--- src/rtl/hazard_ctl_pkg.sv ---
// Shared types and defaults for the pipeline hazard controller.
package hazard_ctl_pkg;

  localparam int unsigned DEF_REG_W = 5;
  localparam int unsigned DEF_MC_W  = 6;
  localparam int unsigned REG_ZERO  = 0;

  typedef enum logic {
    ST_RUN   = 1'b0,
    ST_MULTI = 1'b1
  } state_t;

endpackage

--- src/rtl/hazard_ctl_if.sv ---
// Hazard-controller bundle: pipeline status in, stage-register controls out.
// Carries the perf counters when HAZARD_PERF_EN is defined.
interface hazard_ctl_if
  import hazard_ctl_pkg::*;
#(
  parameter int unsigned REG_W = DEF_REG_W,
  parameter int unsigned MC_W  = DEF_MC_W
);

  logic [REG_W-1:0] id_rs1;
  logic [REG_W-1:0] id_rs2;
  logic             id_use_rs1;
  logic             id_use_rs2;
  logic             ex_is_load;
  logic [REG_W-1:0] ex_rd;
  logic             mc_start;
  logic [MC_W-1:0]  mc_len;
  logic             br_taken;
  logic             mem_stall;

  logic             hold_pc;
  logic             hold_if_id;
  logic             clear_if_id;
  logic             hold_id_ex;
  logic             clear_id_ex;
  logic             hold_ex_mem;
  logic             clear_ex_mem;
  logic             hold_mem_wb;
  logic             clear_mem_wb;
  logic             mc_busy;
`ifdef HAZARD_PERF_EN
  logic [31:0]      perf_stall_cycles;
  logic [15:0]      perf_flushes;
`endif

  // Pipeline side: reports status, consumes controls.
  modport master (
    output id_rs1, id_rs2, id_use_rs1, id_use_rs2, ex_is_load, ex_rd,
    output mc_start, mc_len, br_taken, mem_stall,
    input  hold_pc, hold_if_id, clear_if_id, hold_id_ex, clear_id_ex,
    input  hold_ex_mem, clear_ex_mem, hold_mem_wb, clear_mem_wb, mc_busy
`ifdef HAZARD_PERF_EN
    , input perf_stall_cycles, perf_flushes
`endif
  );

  // Controller side.
  modport slave (
    input  id_rs1, id_rs2, id_use_rs1, id_use_rs2, ex_is_load, ex_rd,
    input  mc_start, mc_len, br_taken, mem_stall,
    output hold_pc, hold_if_id, clear_if_id, hold_id_ex, clear_id_ex,
    output hold_ex_mem, clear_ex_mem, hold_mem_wb, clear_mem_wb, mc_busy
`ifdef HAZARD_PERF_EN
    , output perf_stall_cycles, perf_flushes
`endif
  );

endinterface

--- src/rtl/hazard_ldu_cmp.sv ---
// Load-use comparator: flags an ID source that the load in EX has not yet produced.
module hazard_ldu_cmp
  import hazard_ctl_pkg::*;
#(
  parameter int unsigned REG_W = DEF_REG_W
) (
  input  logic [REG_W-1:0] i_id_rs1,
  input  logic [REG_W-1:0] i_id_rs2,
  input  logic             i_use_rs1,
  input  logic             i_use_rs2,
  input  logic             i_ex_is_load,
  input  logic [REG_W-1:0] i_ex_rd,
  output logic             o_hit_c
);

  logic w_rd_live;
  logic w_rs1_hit;
  logic w_rs2_hit;

  // Writes to the zero register never create a dependency.
  assign w_rd_live = i_ex_is_load && (i_ex_rd != REG_W'(REG_ZERO));
  assign w_rs1_hit = i_use_rs1 && (i_id_rs1 == i_ex_rd);
  assign w_rs2_hit = i_use_rs2 && (i_id_rs2 == i_ex_rd);
  assign o_hit_c   = w_rd_live && (w_rs1_hit || w_rs2_hit);

endmodule

--- src/rtl/hazard_ctl.sv ---
// Pipeline hazard controller: memory wait, multi-cycle EX, branch flush and
// load-use interlock for the 5-stage core. Controls are combinational so the
// stage registers see them before the capturing edge.
// Optional: define HAZARD_PERF_EN for stall-cycle and flush counters.
module hazard_ctl
  import hazard_ctl_pkg::*;
#(
  parameter int unsigned REG_W = DEF_REG_W,
  parameter int unsigned MC_W  = DEF_MC_W
) (
  input  logic         clk,
  input  logic         reset,
  hazard_ctl_if.slave  hz
);

  state_t          r_state;
  logic [MC_W-1:0] r_cnt;
  logic            w_len_ge2;
  logic            w_mc_stall;
  logic            w_br_flush;
  logic            w_ldu_hit;

  hazard_ldu_cmp #(.REG_W(REG_W)) u_ldu_cmp (
    .i_id_rs1     (hz.id_rs1),
    .i_id_rs2     (hz.id_rs2),
    .i_use_rs1    (hz.id_use_rs1),
    .i_use_rs2    (hz.id_use_rs2),
    .i_ex_is_load (hz.ex_is_load),
    .i_ex_rd      (hz.ex_rd),
    .o_hit_c      (w_ldu_hit)
  );

  assign w_len_ge2  = hz.mc_len >= MC_W'(2);
  assign w_mc_stall = ((r_state == ST_RUN) && hz.mc_start && w_len_ge2) ||
                      ((r_state == ST_MULTI) && (r_cnt != '0));
  // Flush only when nothing above it in priority is active.
  assign w_br_flush = !reset && !hz.mem_stall && !w_mc_stall &&
                      (r_state == ST_RUN) && hz.br_taken;

  // Multi-cycle FSM; everything freezes while memory is stalled.
  always_ff @(posedge clk) begin
    if (reset) begin
      r_state <= ST_RUN;
      r_cnt   <= '0;
    end else if (!hz.mem_stall) begin
      case (r_state)
        ST_RUN: begin
          if (hz.mc_start && w_len_ge2) begin
            r_state <= ST_MULTI;
            r_cnt   <= hz.mc_len - MC_W'(2);
          end
        end
        ST_MULTI: begin
          if (r_cnt != '0) r_cnt <= r_cnt - MC_W'(1);
          else             r_state <= ST_RUN;
        end
      endcase
    end
  end

  // Priority mux: reset > mem wait > multi-cycle > branch > load-use.
  always_comb begin
    hz.hold_pc      = 1'b0;
    hz.hold_if_id   = 1'b0;
    hz.clear_if_id  = 1'b0;
    hz.hold_id_ex   = 1'b0;
    hz.clear_id_ex  = 1'b0;
    hz.hold_ex_mem  = 1'b0;
    hz.clear_ex_mem = 1'b0;
    hz.hold_mem_wb  = 1'b0;
    hz.clear_mem_wb = 1'b0;
    hz.mc_busy      = !reset && (r_state == ST_MULTI);
    if (reset) begin
      hz.hold_pc      = 1'b1;
      hz.clear_if_id  = 1'b1;
      hz.clear_id_ex  = 1'b1;
      hz.clear_ex_mem = 1'b1;
      hz.clear_mem_wb = 1'b1;
    end else if (hz.mem_stall) begin
      hz.hold_pc      = 1'b1;
      hz.hold_if_id   = 1'b1;
      hz.hold_id_ex   = 1'b1;
      hz.hold_ex_mem  = 1'b1;
      hz.clear_mem_wb = 1'b1;
    end else if (w_mc_stall) begin
      hz.hold_pc      = 1'b1;
      hz.hold_if_id   = 1'b1;
      hz.hold_id_ex   = 1'b1;
      hz.clear_ex_mem = 1'b1;
    end else if (w_br_flush) begin
      hz.clear_if_id  = 1'b1;
      hz.clear_id_ex  = 1'b1;
    end else if (w_ldu_hit) begin
      hz.hold_pc      = 1'b1;
      hz.hold_if_id   = 1'b1;
      hz.clear_id_ex  = 1'b1;
    end
  end

`ifdef HAZARD_PERF_EN
  logic [31:0] r_perf_stall;
  logic [15:0] r_perf_flush;

  // Free-running wrap-around counters of PC-hold cycles and applied flushes.
  always_ff @(posedge clk) begin
    if (reset) begin
      r_perf_stall <= '0;
      r_perf_flush <= '0;
    end else begin
      if (hz.hold_pc) r_perf_stall <= r_perf_stall + 32'd1;
      if (w_br_flush) r_perf_flush <= r_perf_flush + 16'd1;
    end
  end

  assign hz.perf_stall_cycles = r_perf_stall;
  assign hz.perf_flushes      = r_perf_flush;
`endif

endmodule

--- src/flat_wrapper.sv ---
// flat-port wrapper written by rule: the top's interface ports become plain ports
module hazard_ctl_flat import hazard_ctl_pkg::*;
#(
  parameter int unsigned REG_W = DEF_REG_W,
  parameter int unsigned MC_W  = DEF_MC_W
)
  (clk, reset, hz_id_rs1, hz_id_rs2, hz_id_use_rs1, hz_id_use_rs2, hz_ex_is_load, hz_ex_rd, hz_mc_start, hz_mc_len, hz_br_taken, hz_mem_stall, hz_hold_pc, hz_hold_if_id, hz_clear_if_id, hz_hold_id_ex, hz_clear_id_ex, hz_hold_ex_mem, hz_clear_ex_mem, hz_hold_mem_wb, hz_clear_mem_wb, hz_mc_busy);
  hazard_ctl_if #(.REG_W(REG_W), .MC_W(MC_W)) hz_i ();
  input  logic clk;
  input  logic reset;
  input wire logic [$bits(hz_i.id_rs1)-1:0] hz_id_rs1;
  input wire logic [$bits(hz_i.id_rs2)-1:0] hz_id_rs2;
  input wire logic [$bits(hz_i.id_use_rs1)-1:0] hz_id_use_rs1;
  input wire logic [$bits(hz_i.id_use_rs2)-1:0] hz_id_use_rs2;
  input wire logic [$bits(hz_i.ex_is_load)-1:0] hz_ex_is_load;
  input wire logic [$bits(hz_i.ex_rd)-1:0] hz_ex_rd;
  input wire logic [$bits(hz_i.mc_start)-1:0] hz_mc_start;
  input wire logic [$bits(hz_i.mc_len)-1:0] hz_mc_len;
  input wire logic [$bits(hz_i.br_taken)-1:0] hz_br_taken;
  input wire logic [$bits(hz_i.mem_stall)-1:0] hz_mem_stall;
  output wire logic [$bits(hz_i.hold_pc)-1:0] hz_hold_pc;
  output wire logic [$bits(hz_i.hold_if_id)-1:0] hz_hold_if_id;
  output wire logic [$bits(hz_i.clear_if_id)-1:0] hz_clear_if_id;
  output wire logic [$bits(hz_i.hold_id_ex)-1:0] hz_hold_id_ex;
  output wire logic [$bits(hz_i.clear_id_ex)-1:0] hz_clear_id_ex;
  output wire logic [$bits(hz_i.hold_ex_mem)-1:0] hz_hold_ex_mem;
  output wire logic [$bits(hz_i.clear_ex_mem)-1:0] hz_clear_ex_mem;
  output wire logic [$bits(hz_i.hold_mem_wb)-1:0] hz_hold_mem_wb;
  output wire logic [$bits(hz_i.clear_mem_wb)-1:0] hz_clear_mem_wb;
  output wire logic [$bits(hz_i.mc_busy)-1:0] hz_mc_busy;
  assign hz_i.id_rs1 = hz_id_rs1;
  assign hz_i.id_rs2 = hz_id_rs2;
  assign hz_i.id_use_rs1 = hz_id_use_rs1;
  assign hz_i.id_use_rs2 = hz_id_use_rs2;
  assign hz_i.ex_is_load = hz_ex_is_load;
  assign hz_i.ex_rd = hz_ex_rd;
  assign hz_i.mc_start = hz_mc_start;
  assign hz_i.mc_len = hz_mc_len;
  assign hz_i.br_taken = hz_br_taken;
  assign hz_i.mem_stall = hz_mem_stall;
  assign hz_hold_pc = hz_i.hold_pc;
  assign hz_hold_if_id = hz_i.hold_if_id;
  assign hz_clear_if_id = hz_i.clear_if_id;
  assign hz_hold_id_ex = hz_i.hold_id_ex;
  assign hz_clear_id_ex = hz_i.clear_id_ex;
  assign hz_hold_ex_mem = hz_i.hold_ex_mem;
  assign hz_clear_ex_mem = hz_i.clear_ex_mem;
  assign hz_hold_mem_wb = hz_i.hold_mem_wb;
  assign hz_clear_mem_wb = hz_i.clear_mem_wb;
  assign hz_mc_busy = hz_i.mc_busy;
  hazard_ctl #(.REG_W(REG_W), .MC_W(MC_W)) u_core (.clk(clk), .reset(reset), .hz(hz_i));
endmodule
--- config.mk ---
export PLATFORM = asap7
export DESIGN_NAME = hazard_ctl_flat
export DESIGN_NICKNAME = d
export VERILOG_FILES = /design/src/rtl/hazard_ctl_pkg.sv /design/src/rtl/hazard_ctl_if.sv /design/src/rtl/hazard_ldu_cmp.sv /design/src/rtl/hazard_ctl.sv /design/src/flat_wrapper.sv
export SDC_FILE = /design/constraint.sdc
export NUM_CORES = 1
export LEC_CHECK = 0
export BUFFER_PORTS_ARGS = -buffer_cell BUFx2_ASAP7_75t_R
export CAP_MARGIN = 0
export CORE_MARGIN = 2.5
export CORE_UTILIZATION = 25
export CORNER = TC
export DETAILED_ROUTE_END_ITERATION = 7
export SETUP_SLACK_MARGIN = 50.0
export SYNTH_ARGS = -nofsm -noshare
export SYNTH_HDL_FRONTEND = slang
export SYNTH_SLANG_ARGS = --single-unit
--- constraint.sdc ---
# times in ps, capacitances in fF
create_clock -name clk -period 210 [get_ports clk]
set_input_delay 10.5 -clock clk [delete_from_list [all_inputs] [get_ports clk]]
set_output_delay 10.5 -clock clk [all_outputs]
set_load 5 [all_outputs]
==> results of run 1 <==
kinds of logic (layout without fill, tap and decap cells):
family	after synthesis	in the layout	synth area share (%)
other cells	1	1	0.339
buf+inv	11	68	5.54
flops	7	7	15.8
compound gates	24	24	26.9
xor+xnor	15	15	18.6
simple gates	42	42	32.8
per-layer routing:
layer	track usage (%)	vias up	part of all wire [%]	wire length [um]
M2	4.75	616	31	120
M3	5.89	81	46	180
M7	0	-	0	0
M6	0	0	0	0
M4	2.85	19	17	65
M1	-	477	-	-
M5	1.76	0	6.6	26
power breakdown:
part	internal, mW	leakage [nW]	total, mW	switching (mW)
Sequential	0.0453	1.58	0.0492	0.00384
Combinational	0.0677	14.6	0.121	0.0537
Clock	0.0344	0.512	0.0508	0.0164
Total	0.147	16.7	0.221	0.0739
path summary, 6_finish.rpt:
kind / depth (start not counted) / endpoint / slack [ps] / start
setup reg to reg: 6 / u_core.r_cnt[1] / -16 / u_core.r_cnt[2]
hold / removal: 3 / u_core.r_cnt[0] / 5 / hz_mc_len[0]
setup / recovery: 6 / hz_clear_id_ex / -42 / u_core.r_state
hold reg to reg: 2 / u_core.r_cnt[4] / 81 / u_core.r_cnt[4]
registers in the layout (all words and copies together), names as in the netlist:
register,cells
u_core.r_cnt,6
u_core.r_state,1
synth_stat cells:
cell type / instances / area [um2]
XOR2x2: 1 / 0.160
AND3x1: 3 / 0.262
NAND3x1: 1 / 0.160
OA211x2: 2 / 0.233
BUFx2: 5 / 0.365
NOR3x1: 1 / 0.160
NOR2x1: 9 / 0.787
AND4x1: 4 / 0.408
OAI21x1: 1 / 0.117
AOI21x1: 2 / 0.233
AOI221x1: 4 / 0.816
TIELOx1: 1 / 0.0437
OR3x1: 5 / 0.437
OR4x1: 2 / 0.204
OR5x1: 2 / 0.233
OA21x2: 1 / 0.102
AO32x1: 3 / 0.350
OR2x2: 3 / 0.262
AO211x2: 1 / 0.233
AO21x2: 1 / 0.102
AOI211x1: 4 / 0.700
INVx1: 4 / 0.175
XNOR2x2: 14 / 2.25
AO21x1: 4 / 0.350
NAND2x1: 6 / 0.525
BUFx3: 2 / 0.175
NOR2x2: 1 / 0.146
AO31x2: 1 / 0.233
AND5x2: 1 / 0.292
AND2x2: 4 / 0.350
DFFHQNx1: 7 / 2.04
repair_timing:
item / 4_1_cts / 5_1_grt
pin swaps: 12 / 6
resized for setup: 22 / 7
hold endpoints to repair: 0 / 0
endpoints found under the setup margin: 14 / 14
setup buffers: 2 / 4
cloned: 1 / 0
critical path: stages (launching register included):
cell      delay, ps
DFFHQNx1         62
BUFx3            28
NAND2x1          11
AOI211x1         19
OR2x2            34
AO21x2           27
BUFx6f           19
area by class of cell:
cell class,instances,area (um2),share of cell area (%)
clock buffer,4,0.423,2.11
inverter,4,0.190,0.944
multi-input combinational,81,10.2,51.1
sequential,7,2.04,10.2
tap,50,1.46,7.26
tie,1,0.0437,0.218
timing repair buffer,60,5.67,28.2
metrics by stage:
stage | setup slack (ps) | cell area (um2) | utilization (%)
final | -41.7 | 20.1 | 41.7
after floorplan | -10.8 | 13.0 | -
after CTS | -41.6 | 19.3 | 40.2
after global placement | -3.11 | 18.1 | 37.5
after detailed placement | -5.41 | 18.1 | 37.5
after global routing | -48.5 | 20.1 | 41.7
placed cells by master (no fill, tap or decap), types with 4 or more instances in the layout:
cell type  Yosys  routed
NOR2x1         9       8
AND2x2         4       4
XNOR2x2       14      14
BUFx3          2      18
OR3x1          5       5
AOI211x1       4       4
BUFx2          5      34
DFFHQNx1       7       7
BUFx6f         0       9
NAND2x1        6       5
AOI221x1       4       4
==> impl_metrics.json, run 1 <==
{
  "place_inst": 196,
  "post-route-drc-count": 0,
  "dp_hpwl_um": 335,
  "crit_fanout": 3,
  "cts_tree": "built",
  "areaGrowthSynthToFinish_pct": 55.6,
  "max-slew-margin-rel_pct": 81.1,
  "fin_crit_sh_pct": 120,
  "rsz0062_at_grt": "yes",
  "power.density_nw_per_um2": 11000,
  "grt_pass1_wl_um": 572,
  "layout-drive-gt1-share_pct": 63.1,
  "grtUsageTotal_pct": 3.08,
  "syn_avg_cell_area_um2": 0.129,
  "final-setup-viol-count": 12,
  "overflow": 0,
  "finalPower_mw": 0.221,
  "critPathRequiredTime_ps": 200,
  "start_util_pct": 26.8,
  "wirelength_um": 393,
  "wl_per_cell_um": 1.90,
  "numCtsBuffers": 3,
  "hold_class": "primary input to flop",
  "port_buffers": 37,
  "cts.sinks": 7,
  "drtIter0Drc": 12,
  "dr.pass1.iters": 2,
  "die_area_um2": 148,
  "num_io_pins": 39,
  "worst_pin_slew_ps": 60.5,
  "nets": 187,
  "p_leak_nw": 16.7,
  "syn_inst": 100,
  "die_w_um": 12.2,
  "cts_buffer_depth": 2,
  "finalMaxSlewViolations": 0,
  "violations": "setup timing",
  "num-fill-cells": 213,
  "crit_path_start_kind": "flop",
  "grt_pass1_vias": 1177,
  "critPathCaptureType": "primary output",
  "ys_seq_elements": 7,
  "critPathKind": "flop to primary output",
  "finalClockSkew_ps": 2.88,
  "htree_levels": 1,
  "max_freq_mhz": 3970,
  "clkLatencyLatePin_ps": 39,
  "fin_cells": 207,
  "gp_congestion": 0.516,
  "n_antenna_cell": 0,
  "avgViaCountPerCell": 5.76,
  "cts_root_buf": "BUFx2",
  "drv_cap": 0,
  "cts.clk_slew.worst_paths_ps": 18,
  "die_h_um": 12.2,
  "hold_violations": 0,
  "setup-tns-final_ps": -266,
  "period_needed_ps": 252,
  "synth_nets": 129,
  "num_rows": 25,
  "holdBufCountCts": 0,
  "ys.warnings.count": 1,
  "status": "finished, violations left",
  "postRouteAntennaNets": 0,
  "ys_seq_area_share_pct": 15.8,
  "fin_hold_ws_ps": 4.76,
  "setup_ws_ps": -41.7,
  "syn-cell-area_um2": 12.9,
  "grt_max_degree": 8,
  "synth_cell_types": 31,
  "critPathArrivalTime_ps": 241,
  "core_um2": 48.1,
  "vias": 1193,
  "peakVddDrop_mv": 2.34
}
Note: power is estimated with default switching activity, not from simulation.
==> run 2, diff against run 1 <==
--- a/config.mk
+++ b/config.mk
@@ -5,7 +5,7 @@
 export SDC_FILE = /design/constraint.sdc
 export NUM_CORES = 1
 export LEC_CHECK = 0
-export BUFFER_PORTS_ARGS = -buffer_cell BUFx2_ASAP7_75t_R
+export BUFFER_PORTS_ARGS = -buffer_cell BUFx4_ASAP7_75t_R
 export CAP_MARGIN = 0
 export CORE_MARGIN = 2.5
 export CORE_UTILIZATION = 25
==> run 2 against run 1 <==
Combinational power up 6%. Maximum frequency down 0.32%. Clock power down 31%. Hold slack better by 3.5 ps. Register-to-register slack better by 2 ps. Wire length down 1.8%. The flow still finishes with violations (setup timing). Critical path depth down 1.
==> impl_metrics.json, run 2 (same netlist as run 1, synthesis figures left out) <==
{
  "sw_frac_of_total_pct": 34.2,
  "p_clk_share_pct": 16.5,
  "avgViaCountPerCell": 5.64,
  "die_h_um": 12.2,
  "areaGrowthSynthToFinish_pct": 63.3,
  "mostFrequentLayoutCells": "BUFx4 (30), BUFx3 (20), XNOR2x2 (14), BUFx6f (10), NOR2x1 (8)",
  "hold_class": "primary input to flop",
  "status": "finished, violations left",
  "die_w_um": 12.2,
  "critPathRequiredTime_ps": 200,
  "grt_pass1_wl_um": 588,
  "core_um2": 48.1,
  "p_comb_share_pct": 60.3,
  "p_int_mw": 0.139,
  "finalMaxSlewViolations": 0,
  "utilization_pct": 43.8,
  "gp_congestion": 0.518,
  "final-setup-viol-count": 13,
  "layout-drive-gt1-share_pct": 63.5,
  "cts.sinks": 7,
  "wl_per_cell_um": 1.85,
  "crit_fanout": 4,
  "worst_pin_slew_ps": 58.6,
  "htree_levels": 1,
  "largest_reg_flops": 6,
  "finalClockSkew_ps": 2.27,
  "drv_cap": 0,
  "period_needed_ps": 253,
  "cts_tree": "built",
  "dr.pass1.iters": 3,
  "drtIter0Drc": 15,
  "postRouteAntennaNets": 0,
  "num_io_pins": 39,
  "cts_buffer_depth": 2,
  "wirelength_um": 386,
  "numCtsBuffers": 3,
  "m2Wirelength_um": 131,
  "reg_top3": "u_core.r_cnt x6, u_core.r_state x1",
  "setup-tns-final_ps": -283,
  "seqPwrFrac_pct": 23.2,
  "cts.clk_slew.worst_paths_ps": 17,
  "grtUsageTotal_pct": 3.14,
  "wl_m4_um": 64,
  "fin_crit_sh_pct": 120,
  "crit_path_start_kind": "flop",
  "critPathCaptureType": "primary output",
  "largest_register": "u_core.r_cnt",
  "hold_violations": 0,
  "port_buffers": 37,
  "p_sw_mw": 0.0725,
  "max-slew-margin-rel_pct": 81.7,
  "p_leak_nw": 18.5,
  "dp_hpwl_um": 338,
  "post-route-drc-count": 0,
  "vias": 1178,
  "n_antenna_cell": 0,
  "wl_m3_um": 162,
  "die_area_um2": 148,
  "grt_pass1_vias": 1162,
  "max_freq_mhz": 3960,
  "num_rows": 25,
  "final_common_cell": "BUFx4",
  "setup_ws_ps": -42.5,
  "power.density_nw_per_um2": 10100,
  "grt_max_degree": 8,
  "critPathArrivalTime_ps": 242,
  "critPathKind": "flop to primary output",
  "cts_root_buf": "BUFx2",
  "rsz0062_at_grt": "yes",
  "clkLatencyLatePin_ps": 38,
  "start_util_pct": 26.8,
  "peakVddDrop_mv": 2.67,
  "overflow": 0,
  "nets": 189,
  "violations": "setup timing"
}
==> run 2: final timing paths <==
kind / to / depth (start not counted) / from / slack [ps]
max: hz_clear_id_ex / 5 / u_core.r_cnt[1] / -43
min: u_core.r_cnt[0] / 3 / hz_mc_len[0] / 8
max reg2reg: u_core.r_cnt[5] / 7 / u_core.r_state / -15
min reg2reg: u_core.r_cnt[3] / 2 / u_core.r_cnt[3] / 81
==> run 2: power by group through the flow <==
stage	clock (mW)	sequential [mW]	combinational [mW]
3_5_place_dp	0	0.0501	0.115
3_3_place_gp	0	0.0502	0.114
5_1_grt	0.0380	0.0493	0.132
6_report	0.0350	0.0492	0.128
4_1_cts	0.0356	0.0491	0.122
2_1_floorplan	0	0.0505	0.0729
==> run 2: critical path, cell delays in order (launching register included) <==
cell and delay [ps]:
DFFHQNx1 60, AND5x2 49, AND3x1 27, OA211x2 26, AO21x2 21, BUFx6f 19
==> run 2: per-stage QoR <==
stage          cell area [um2]  hold WS, ps  instances  worst slack (ps)  power (mW)
6_report                  21.1         8.24        209             -42.5       0.212
2_1_floorplan             13.0         24.4        100             -10.8       0.123
5_1_grt                   21.1         5.80        209             -50.0       0.220
3_3_place_gp              19.4         50.5        198             -7.27       0.165
3_5_place_dp              19.4         51.5        198             -5.72       0.165
4_1_cts                   20.3         8.21        204             -42.1       0.206
==> run 2: per-layer routing <==
metal  vias up  GRT usage [%]  share of wire, %
M1         481              -                 -
M2         610           5.39                34
M3          66           5.56                42
M4          21           2.90                17
M5           0           1.79               7.3
M6           0              0                 0
M7           -              0                 0
==> run 2: area by class of cell <==
cell class | instances | area (um2)
fill | 232 | 27.0
multi-input combinational | 81 | 10.2
timing repair buffer | 62 | 6.79
sequential | 7 | 2.04
tap | 50 | 1.46
clock buffer | 4 | 0.292
inverter | 4 | 0.190
tie | 1 | 0.0437
==> run 2: timing repair <==
item	in CTS	in global routing
hold buffers	0	0
setup buffers	2	5
hold endpoints to repair	0	0
endpoints found under the setup margin	14	14
pin swaps	12	6
resized for setup	19	3
==> run 3, diff against run 2 <==
--- a/config.mk
+++ b/config.mk
@@ -10,6 +10,7 @@
 export CORE_MARGIN = 2.5
 export CORE_UTILIZATION = 25
 export CORNER = TC
+export CTS_BUF_LIST = BUFx8_ASAP7_75t_R BUFx16f_ASAP7_75t_R
 export DETAILED_ROUTE_END_ITERATION = 7
 export SETUP_SLACK_MARGIN = 50.0
 export SYNTH_ARGS = -nofsm -noshare
==> run 3 against run 2 <==
The run still ends with setup timing unresolved. Non-clock buffer count increased by 2. Maximum frequency decreased by 0.46%. First-iteration DRC count decreased by 27%. Sequential cell count unchanged. Sequential power about the same. Setup slack got worse by 1.2 ps. Die area unchanged. Critical path depth unchanged. Final area increased by 1.3%. Sequential share of layout area decreased by 0.13 points.
==> impl_metrics.json, run 3 (same netlist as run 1, synthesis figures left out) <==
{
  "violations": "setup timing",
  "critPathCaptureType": "primary output",
  "holdBufCountCts": 0,
  "setup_ws_ps": -43.7,
  "layout-drive-gt1-share_pct": 63.4,
  "start_util_pct": 26.8,
  "drv_cap": 0,
  "clkLatencyLatePin_ps": 42,
  "critPathKind": "flop to primary output",
  "crit_fanout": 4,
  "p_leak_nw": 18.8,
  "finalPower_mw": 0.244,
  "status": "finished, violations left",
  "cts_root_buf": "BUFx8",
  "areaGrowthSynthToFinish_pct": 65.4,
  "wl_per_cell_um": 1.87,
  "period_needed_ps": 254,
  "numCtsBuffers": 3,
  "reg_top3": "u_core.r_cnt x6, u_core.r_state x1",
  "critPathRequiredTime_ps": 200,
  "finalMaxSlewViolations": 0,
  "postRouteAntennaNets": 0,
  "max_freq_mhz": 3940,
  "worst_pin_slew_ps": 58.2,
  "fin_crit_sh_pct": 121,
  "n_antenna_cell": 0,
  "die_h_um": 12.2,
  "die_area_um2": 148,
  "dpl-instance-area_um2": 19.4,
  "grt_max_degree": 8,
  "avgViaCountPerCell": 5.64,
  "cts_buffer_depth": 2,
  "port_buffers": 37,
  "final-setup-viol-count": 12,
  "power.density_nw_per_um2": 11400,
  "core_um2": 48.1,
  "num_rows": 25,
  "pre_cts_ws_ps": -5.72,
  "die_w_um": 12.2,
  "mostFrequentLayoutCells": "BUFx4 (30), BUFx3 (23), XNOR2x2 (14), BUFx6f (10), NOR2x1 (8)",
  "cts.clk_slew.worst_paths_ps": 11,
  "final_common_cell": "BUFx4",
  "nets": 191,
  "hold_violations": 0,
  "grtUsageTotal_pct": 3.19,
  "rsz0062_at_grt": "yes",
  "cts_tree": "built",
  "finalClockSkew_ps": 0.783,
  "finalInstanceArea_um2": 21.3,
  "largest_register": "u_core.r_cnt",
  "critPathArrivalTime_ps": 243,
  "dr.pass1.iters": 3,
  "utilization_pct": 44.4,
  "grt_pass1_vias": 1178,
  "hold_class": "primary input to flop",
  "max-slew-margin-rel_pct": 81.8,
  "overflow": 0,
  "largest_reg_flops": 6,
  "htree_levels": 1,
  "crit_path_start_kind": "flop",
  "peakVddDrop_mv": 3.28,
  "vias": 1191,
  "dp_hpwl_um": 338,
  "num_io_pins": 39,
  "cts.sinks": 7,
  "drtIter0Drc": 11,
  "post-route-drc-count": 0,
  "wirelength_um": 394,
  "grt_pass1_wl_um": 595,
  "gp_congestion": 0.518
}
==> run 3: cell count changes in the layout (fill, tap and decap cells not counted), sizes merged <==
cell / before / now
BUF: 66 / 67
INV: 4 / 5
==> run 3: layout make-up <==
| cell class | instances | area, um2 |
|---|---|---|
| Clock buffer | 3 | 0.525 |
| Clock inverter | 1 | 0.0437 |
| Fill cell | 231 | 26.8 |
| Inverter | 4 | 0.190 |
| Multi-Input combinational cell | 81 | 10.2 |
| Sequential cell | 7 | 2.04 |
| Tap cell | 50 | 1.46 |
| Tie cell | 1 | 0.0437 |
| Timing Repair Buffer | 64 | 6.79 |
==> run 3: what timing repair did <==
action	in CTS	in global routing
pin swaps	12	8
setup buffers	3	6
endpoints found under the setup margin	14	14
resized for setup	19	1
==> run 3: power by group <==
| part | total [mW] | internal (mW) | switching (mW) |
|---|---|---|---|
| Sequential | 0.0495 | 0.0457 | 0.00382 |
| Combinational | 0.128 | 0.0747 | 0.0531 |
| Clock | 0.0669 | 0.0490 | 0.0179 |
| Total | 0.244 | 0.169 | 0.0748 |
==> run 3: final timing paths <==
kind / from / to / slack (ps) / cells after the start
worst max-delay path: u_core.r_cnt[0] / hz_clear_id_ex / -44 / 5
worst min-delay path: hz_mc_len[0] / u_core.r_cnt[0] / 7 / 3
worst max register to register: u_core.r_state / u_core.r_cnt[5] / -27 / 8
worst min register to register: u_core.r_cnt[5] / u_core.r_cnt[5] / 82 / 1
==> run 3: routing by layer <==
metal	GRT usage, %	up-vias	wire (um)
M4	2.90	21	65
M6	0	0	0
M7	0	-	0
M3	5.72	66	168
M2	5.41	619	131
M1	-	485	-
M5	1.79	0	28
==> run 3: stage by stage <==
stage	hold slack, ps	cells	TNS [ps]
2_1_floorplan	24.4	100	-32.5
3_3_place_gp	50.5	198	-24.7
3_5_place_dp	51.5	198	-13.8
4_1_cts	6.42	205	-236
5_1_grt	6.77	211	-441
6_report	7.06	211	-352
==> run 3: worst max-delay path: stages (launching register included) <==
cell and delay, ps:
DFFHQNx1 58, AND5x2 49, AND3x1 27, OA211x2 26
AO21x2 21, BUFx6f 19
